$ cat src/rtl/risc_controller_pkg.sv
// Shared RISC CPU definitions: opcode and phase encodings plus default field widths.
// Imported by the controller, its opcode decoder, the ALU and the testbench.
package risc_controller_pkg;

    localparam int DEF_OPCODE_WIDTH = 3;
    localparam int DEF_PHASE_WIDTH  = 3;

    typedef enum logic [2:0] {
        HLT = 3'd0,
        SKZ = 3'd1,
        ADD = 3'd2,
        AND = 3'd3,
        XOR = 3'd4,
        LDA = 3'd5,
        STO = 3'd6,
        JMP = 3'd7
    } opcode_e;

    typedef enum logic [2:0] {
        INST_ADDR  = 3'd0,
        INST_FETCH = 3'd1,
        INST_LOAD  = 3'd2,
        IDLE       = 3'd3,
        OP_ADDR    = 3'd4,
        OP_FETCH   = 3'd5,
        ALU_OP     = 3'd6,
        STORE      = 3'd7
    } phase_e;

endpackage

$ cat src/rtl/risc_controller_op_decode.sv
// Combinational opcode classifier feeding the controller's output decode.
// Zero latency; no state, so no backpressure.
module risc_op_decode
    import risc_controller_pkg::*;
(
    input  logic [2:0] opcode,
    output logic       is_hlt,
    output logic       is_skz,
    output logic       is_jmp,
    output logic       is_sto,
    output logic       is_aluop
);

    always_comb begin
        is_hlt   = (opcode == HLT);
        is_skz   = (opcode == SKZ);
        is_jmp   = (opcode == JMP);
        is_sto   = (opcode == STO);
        is_aluop = (opcode == ADD) || (opcode == AND) ||
                   (opcode == XOR) || (opcode == LDA);
    end

endmodule

$ cat src/rtl/risc_controller.sv
// 8-phase RISC instruction sequencer: registered phase + sticky halt, combinational strobe decode.
// Strobes are qualified by ena so a stall never repeats one; CTRL_SINGLE_STEP_EN adds a step gate on phase 0.
module risc_controller
    import risc_controller_pkg::*;
#(
    parameter int OPCODE_WIDTH = DEF_OPCODE_WIDTH,
    parameter int PHASE_WIDTH  = DEF_PHASE_WIDTH
) (
    input  logic                    clk,
    input  logic                    rst,
    input  logic                    ena,
    input  logic [OPCODE_WIDTH-1:0] opcode,
    input  logic                    zero,
`ifdef CTRL_SINGLE_STEP_EN
    input  logic                    step,
`endif
    output logic                    sel,
    output logic                    rd,
    output logic                    wr,
    output logic                    data_e,
    output logic                    ld_ir,
    output logic                    inc_pc,
    output logic                    ld_pc,
    output logic                    ld_ac,
    output logic                    halt,
    output logic [PHASE_WIDTH-1:0]  phase
);

    phase_e phase_q, phase_nxt;
    logic   halted_q, halted_nxt;
    logic   advance;
    logic   is_hlt, is_skz, is_jmp, is_sto, is_aluop;

    risc_op_decode u_op_decode (
        .opcode   (opcode),
        .is_hlt   (is_hlt),
        .is_skz   (is_skz),
        .is_jmp   (is_jmp),
        .is_sto   (is_sto),
        .is_aluop (is_aluop)
    );

`ifdef CTRL_SINGLE_STEP_EN
    assign advance = ena && ((phase_q != INST_ADDR) || step);
`else
    assign advance = ena;
`endif

    always_ff @(posedge clk) begin
        if (rst) begin
            phase_q  <= INST_ADDR;
            halted_q <= 1'b0;
        end else begin
            phase_q  <= phase_nxt;
            halted_q <= halted_nxt;
        end
    end

    always_comb begin
        phase_nxt  = phase_q;
        halted_nxt = halted_q;
        sel        = 1'b0;
        rd         = 1'b0;
        wr         = 1'b0;
        data_e     = 1'b0;
        ld_ir      = 1'b0;
        inc_pc     = 1'b0;
        ld_pc      = 1'b0;
        ld_ac      = 1'b0;
        halt       = 1'b0;

        // Reset overrides the decode so an aborted instruction emits nothing.
        if (rst) begin
            sel = 1'b1;
        end else if (halted_q) begin
            halt = 1'b1;
        end else begin
            if (advance) phase_nxt = phase_e'(phase_q + 3'd1);
            case (phase_q)
                INST_ADDR: sel = 1'b1;
                INST_FETCH: begin
                    sel = 1'b1;
                    rd  = 1'b1;
                end
                INST_LOAD, IDLE: begin
                    sel   = 1'b1;
                    rd    = 1'b1;
                    ld_ir = ena;
                end
                OP_ADDR: begin
                    inc_pc = ena;
                    halt   = is_hlt;
                    if (is_hlt && ena) halted_nxt = 1'b1;
                end
                OP_FETCH: rd = is_aluop;
                ALU_OP: begin
                    rd     = is_aluop;
                    inc_pc = is_skz && zero && ena;
                    ld_pc  = is_jmp && ena;
                    data_e = is_sto;
                end
                STORE: begin
                    rd     = is_aluop;
                    inc_pc = is_jmp && ena;
                    ld_pc  = is_jmp && ena;
                    ld_ac  = is_aluop && ena;
                    wr     = is_sto && ena;
                    data_e = is_sto;
                end
                default: ;
            endcase
        end
    end

    assign phase = rst ? INST_ADDR : phase_q;

endmodule
$ cat config.mk
export PLATFORM = asap7
export DESIGN_NAME = risc_controller
export DESIGN_NICKNAME = d
export VERILOG_FILES = /design/src/rtl/risc_controller_pkg.sv /design/src/rtl/risc_controller_op_decode.sv /design/src/rtl/risc_controller.sv
export SDC_FILE = /design/constraint.sdc
export NUM_CORES = 1
export LEC_CHECK = 0
export BUFFER_PORTS_ARGS = -buffer_cell BUFx2_ASAP7_75t_R
export CAP_MARGIN = 20
export CORE_AREA = 1 1 5.6 5.8
export CORNER = TC
export DETAILED_ROUTE_END_ITERATION = 8
export DIE_AREA = 0 0 6.6 6.8
export PLACE_DENSITY = 0.5
export SETUP_SLACK_MARGIN = 2.0
export SLEW_MARGIN = 20
export SYNTH_ARGS = -nofsm -noshare
export SYNTH_HDL_FRONTEND = slang
export SYNTH_SLANG_ARGS = --single-unit
$ cat constraint.sdc
# times in ps, capacitances in fF
create_clock -name clk -period 190 [get_ports clk]
set_input_delay 19 -clock clk [delete_from_list [all_inputs] [get_ports clk]]
set_output_delay 19 -clock clk [all_outputs]
set_load 1 [all_outputs]
* Word-level counts from Yosys, hierarchy flattened
Cells that the tools add are included.
** Word-level totals
- Flip-flop bits (word level) :: 4
- Output and inout bits :: 12
** Cells by class
- Add/subtract/negate cells :: 1
- Eq/ne operators :: 14
- Muxes and demuxes :: 31
- Bitwise operators :: 1
- Reduce and logical (&&, ||, !) cells :: 17
** Operators by type and width (number)
- $mux 1 :: 28
- $eq 3x3->1 const B :: 8
- $eq 3x2->1 const B :: 4
- $eq 3x1->1 const B :: 2
- $logic_and 1x1->1 :: 6
- $logic_not 3->1 :: 2
- $reduce_or 3->1 :: 2
- $reduce_or 2->1 :: 2
- $reduce_or 4->1 :: 1
- $add 3x1->3 const B :: 1
- $logic_or 1x1->1 :: 3
- $mux 3 :: 1
- $pmux 1 s3 :: 1
- $pmux 1 s2 :: 1
- $reduce_and 2->1 :: 1
- $not 1->1 :: 1

* Depth between registers and ports, before layout
- Depth in word-level cells :: 8
- Mapped depth :: 5
- Depth with buffers taken out :: 4

* By module
A second synthesis with hierarchy kept.
** Unflattened totals
- Cell total of the unflattened synthesis :: 51
- Area total of the unflattened synthesis :: 6.124 sq um
** By module, submodules not included
- risc_controller :: times used 1, cells each 44, area an instance 5.424 sq um
- risc_op_decode :: times used 1, cells each 7, area an instance 0.700 sq um

* Worst setup path before layout
Ideal clock, no wire load.
- Path type :: register -> register
- Start :: register phase_q[0]
- End :: register halted_q
- Library setup time :: 19.3 ps
- Arrival time :: 172.2 ps
- Data required time :: 170.7 ps
- Slack :: -1.5 ps
- Cell stages (with the launch flop) :: 6
- Buffers on the path :: 1
- Cell sequence :: DFFHQNx1 -> BUFx6f -> NAND2x2 -> OR5x1 -> OA21x2 -> NOR2x2
** Between the ends
- Cells in the longest elaborated chain, start to end :: 3
** Ends and longest elaborated chain
- start: declaration :: line risc_controller.sv:29 : phase_e phase_q, phase_nxt;
- start signal: assignment :: line risc_controller.sv:54 : phase_q <= phase_nxt;
- $eq 3x3->1 :: line risc_controller.sv:79 : case (phase_q)
- $mux 1 :: line risc_controller.sv:79
- $mux 1 :: line risc_controller.sv:75 : end else if (halted_q) begin
- end signal: assignment :: line risc_controller.sv:55 : halted_q <= halted_nxt;
- end: declaration :: line risc_controller.sv:30 : logic halted_q, halted_nxt;
Every way passes these cells.
A chain may end at the register's enable or synchronous reset.

* Final worst setup path
- Start :: register phase_q[2]
- End :: output port ld_pc
** Between the ends
- Cells in the longest elaborated chain, start to end :: 5
- Elaborated cells between the ends (all ways) :: 6
- Those cells by class :: eq/ne: 2; mux: 3; reduce/logical: 1
** Ends and longest elaborated chain
- $eq 3x3->1 :: line risc_controller.sv:79
- $reduce_or 2->1 (no line) *
- $mux 1 *
- $mux 1 * :: line risc_controller.sv:75
- $mux 1 * :: line risc_controller.sv:73 : if (rst) begin
- end: declaration :: line risc_controller.sv:23 : output logic ld_pc,
Every way passes the cells marked *; elsewhere a longest branch is shown, timed or not.

==> impl_results.md <==
- Clock Sink Count: 4
- Vias in the first global route: 567
- Period utilisation layout: 1.230
- Post-Syn Instances: 50
- Antenna diode count: 0
- Post-synthesis area per instance: 0.1163 sq um
- ANT nets after route: 0
- Critical path type: reg -> out
- Sequential element share of the synthesized area: 0.2005
- Post-Route WL: 135 um
- Grt ovf: 0
- Max Clock Freq: between 4000 and 5000 MHz
- Net count after synthesis: 57
- Die width: approximately 6.6 um
- DR vias/cell: 4.860
- Largest net degree at the start of global routing: 8
- Post-synth top area share: 0.2005
- Register bit count reported by yosys: 4
- Leakage: 10.50 nW
- Num CTS Buffers: 3
- Critical-path maximum fanout: 5
- Final nets: 89
- CP endpoint kind: primary output
- Layout Skew: 1.290 ps
- RSZ-0062 raised after global routing: true
- Final RePlAce weighted congestion: 0.4609
- Crit start category: flop
- # setup viols final: 10
- CTS tree: done
- I/O Buffers: 18
- Clock tree buffer depth: 2
- Post-route DRC: 0
- Setup ws final: -43.63 ps
- DRT iter0 DRCs: 10
- CTS HTree Levels: 1
- Die Height: 6.800 um
- Worst slew margin: 0.8635
- Number of synthesis warnings: 1
- Via total after detailed routing: between 500 and 600
- Cell Pwr Density: 8762 nW/um^2
- Worst skew pair latency: 34 ps
- Hold Buf Count CTS: 0
- Worst hold path class: in -> reg
- Share of cells above drive strength 1: 0.6500
- Core Area: 20.82 sq um
- Placed instance area: ~8.6 sq um
- Final Total Pwr: around 0.00008 W
- Outcome: finished, violations left
- Worst hold slack: 27.02 ps
- Top cells by instance count after synthesis: AND3x1, INVx1, NOR2x1
- Violated checks: negative setup slack
- Fin area: 9.390 sq um
- Max-slew violation total from the final report: 0
- Row count: 17
- Worst-Margin Slew: 43.69 ps
- Netlist cell types: 24
- Arrival @ worst endpoint: 215 ps
- Wirelength per Cell: between 1 and 1.5 um
- Clk pin slew, worst setup/hold paths: about 9.3 ps
- CP Data Required Time: around 170 ps
- # IOs: 19
- CTS Root Cell: BUFx2
- Initial Utilization: 0.2794
- Gr usage total: 0.04003
- Synthesis-to-layout area growth: 61.42%
- Top_reg_cell synth: DFFHQNx1
- First-pass GRT wire length: 221 um
- Post-layout min period: about 230 ps
- VDD IR max: 2.540 mV
- Die ar.: 44.88 sq um
- HPWL Detailed: 112 um
- Total of max-cap violations: 0
- Top post-synthesis cells by area: DFFHQNx1, AND3x1, NOR2x1
- Async SR Flop Fraction: 0
- Final Hold Fails: 0
- Top cell type by total area after synthesis: DFFHQNx1
- Drt first pass iters: 2
- Synth Cell Area: 5.817 sq um
## final cells by class
class / instances / area (sq um)
Inverter: 5 / 0.2333
Tap cell: 34 / 0.9914
Timing Repair Buffer: 32 / 2.872
Fill cell: 118 / 11.43
Sequential cell: 4 / 1.196
Multi-Input combinational cell: 36 / 3.878
Clock buffer: 3 / 0.2187
## path summary, 6_finish.rpt
kind | to | cells after the start | from | slack [ps]
setup / recovery | ld_pc | 5 | phase_q[2]$_SDFFE_PP0P_ | -44
hold / removal | halted_q$_SDFF_PP0_ | 3 | rst | 27
setup reg to reg | halted_q$_SDFF_PP0_ | 5 | phase_q[0]$_SDFFE_PP0P_ | -8
hold reg to reg | halted_q$_SDFF_PP0_ | 3 | halted_q$_SDFF_PP0_ | 95
## sequential cells by signal, indices dropped and copies added (netlist names)
register / flops
phase_q: 3
halted_q: 1
## what timing repair did
item | in CTS | in global routing
cloned | 0 | 0
setup buffers | 2 | 1
pin swaps | 7 | 2
endpoints found under the setup margin | 13 | 13
resized for setup | 12 | 3
## stage by stage
stage,util,TNS (ps),setup WS (ps),instances
2_1_floorplan,-,0,3.752,50
3_3_place_gp,0.4125,-33.10,-9.459,108
3_5_place_dp,0.4125,-43.03,-12.21,108
4_1_cts,0.4426,-314.5,-44.67,113
5_1_grt,0.4510,-374.4,-51.33,114
6_report,0.4510,-304.2,-43.63,114
## kinds of logic after synthesis
group,Yosys count,synth area share
AOI/OAI and AO/OA,8,0.1479
xor gates and xnor gates,2,0.05764
buffers and inverters,10,0.1328
DFF,4,0.2005
and+or+nand+nor,26,0.4612
## power breakdown
group	switching (W)	internal, W
clock network	0.00000991	0.0000159
logic	0.0000120	0.0000152
registers	0.00000218	0.0000272
total	0.0000240	0.0000582
## routing by layer
layer / vias up / wire length (um) / part of all wire / global-route usage
M6: 0 / 0 / 0 / 0
M4: 16 / 8 / 0.059 / 0.01621
M3: 29 / 63 / 0.47 / 0.07491
M7: - / 0 / 0 / 0
M1: 230 / - / - / -
M2: 279 / 51 / 0.38 / 0.07863
M5: 0 / 13 / 0.096 / 0.02814
## cells in the final DEF (no fill, tap or decap)
| master | n |
|---|---|
| OA21x2 | 3 |
| AND4x1 | 2 |
| AO21x1 | 1 |
| INVx1 | 4 |
| AO32x1 | 1 |
| BUFx6f | 3 |
| NOR2x2 | 2 |
| AND4x2 | 2 |
| NAND2x1 | 2 |
| OR5x1 | 1 |
| OAI21x1 | 1 |
| OR3x1 | 1 |
| AOI21x1 | 1 |
| BUFx3 | 22 |
| AND2x2 | 3 |
| NAND2x2 | 1 |
| XNOR2x1 | 1 |
| XOR2x2 | 1 |
| DFFHQNx1 | 2 |
| BUFx2 | 10 |
| AND3x1 | 5 |
| INVx2 | 1 |
| AND5x1 | 1 |
| OR2x6 | 1 |
| DFFHQNx2 | 2 |
| NOR2x1 | 5 |
| OA211x2 | 1 |
## worst max-delay path, stage by stage, from the launching register on
cell and delay, ps:
DFFHQNx1 63, BUFx6f 29, NOR2x2 12, AND4x1 32
AND3x1 26, BUFx3 18
(Power assumes the default switching activity.)
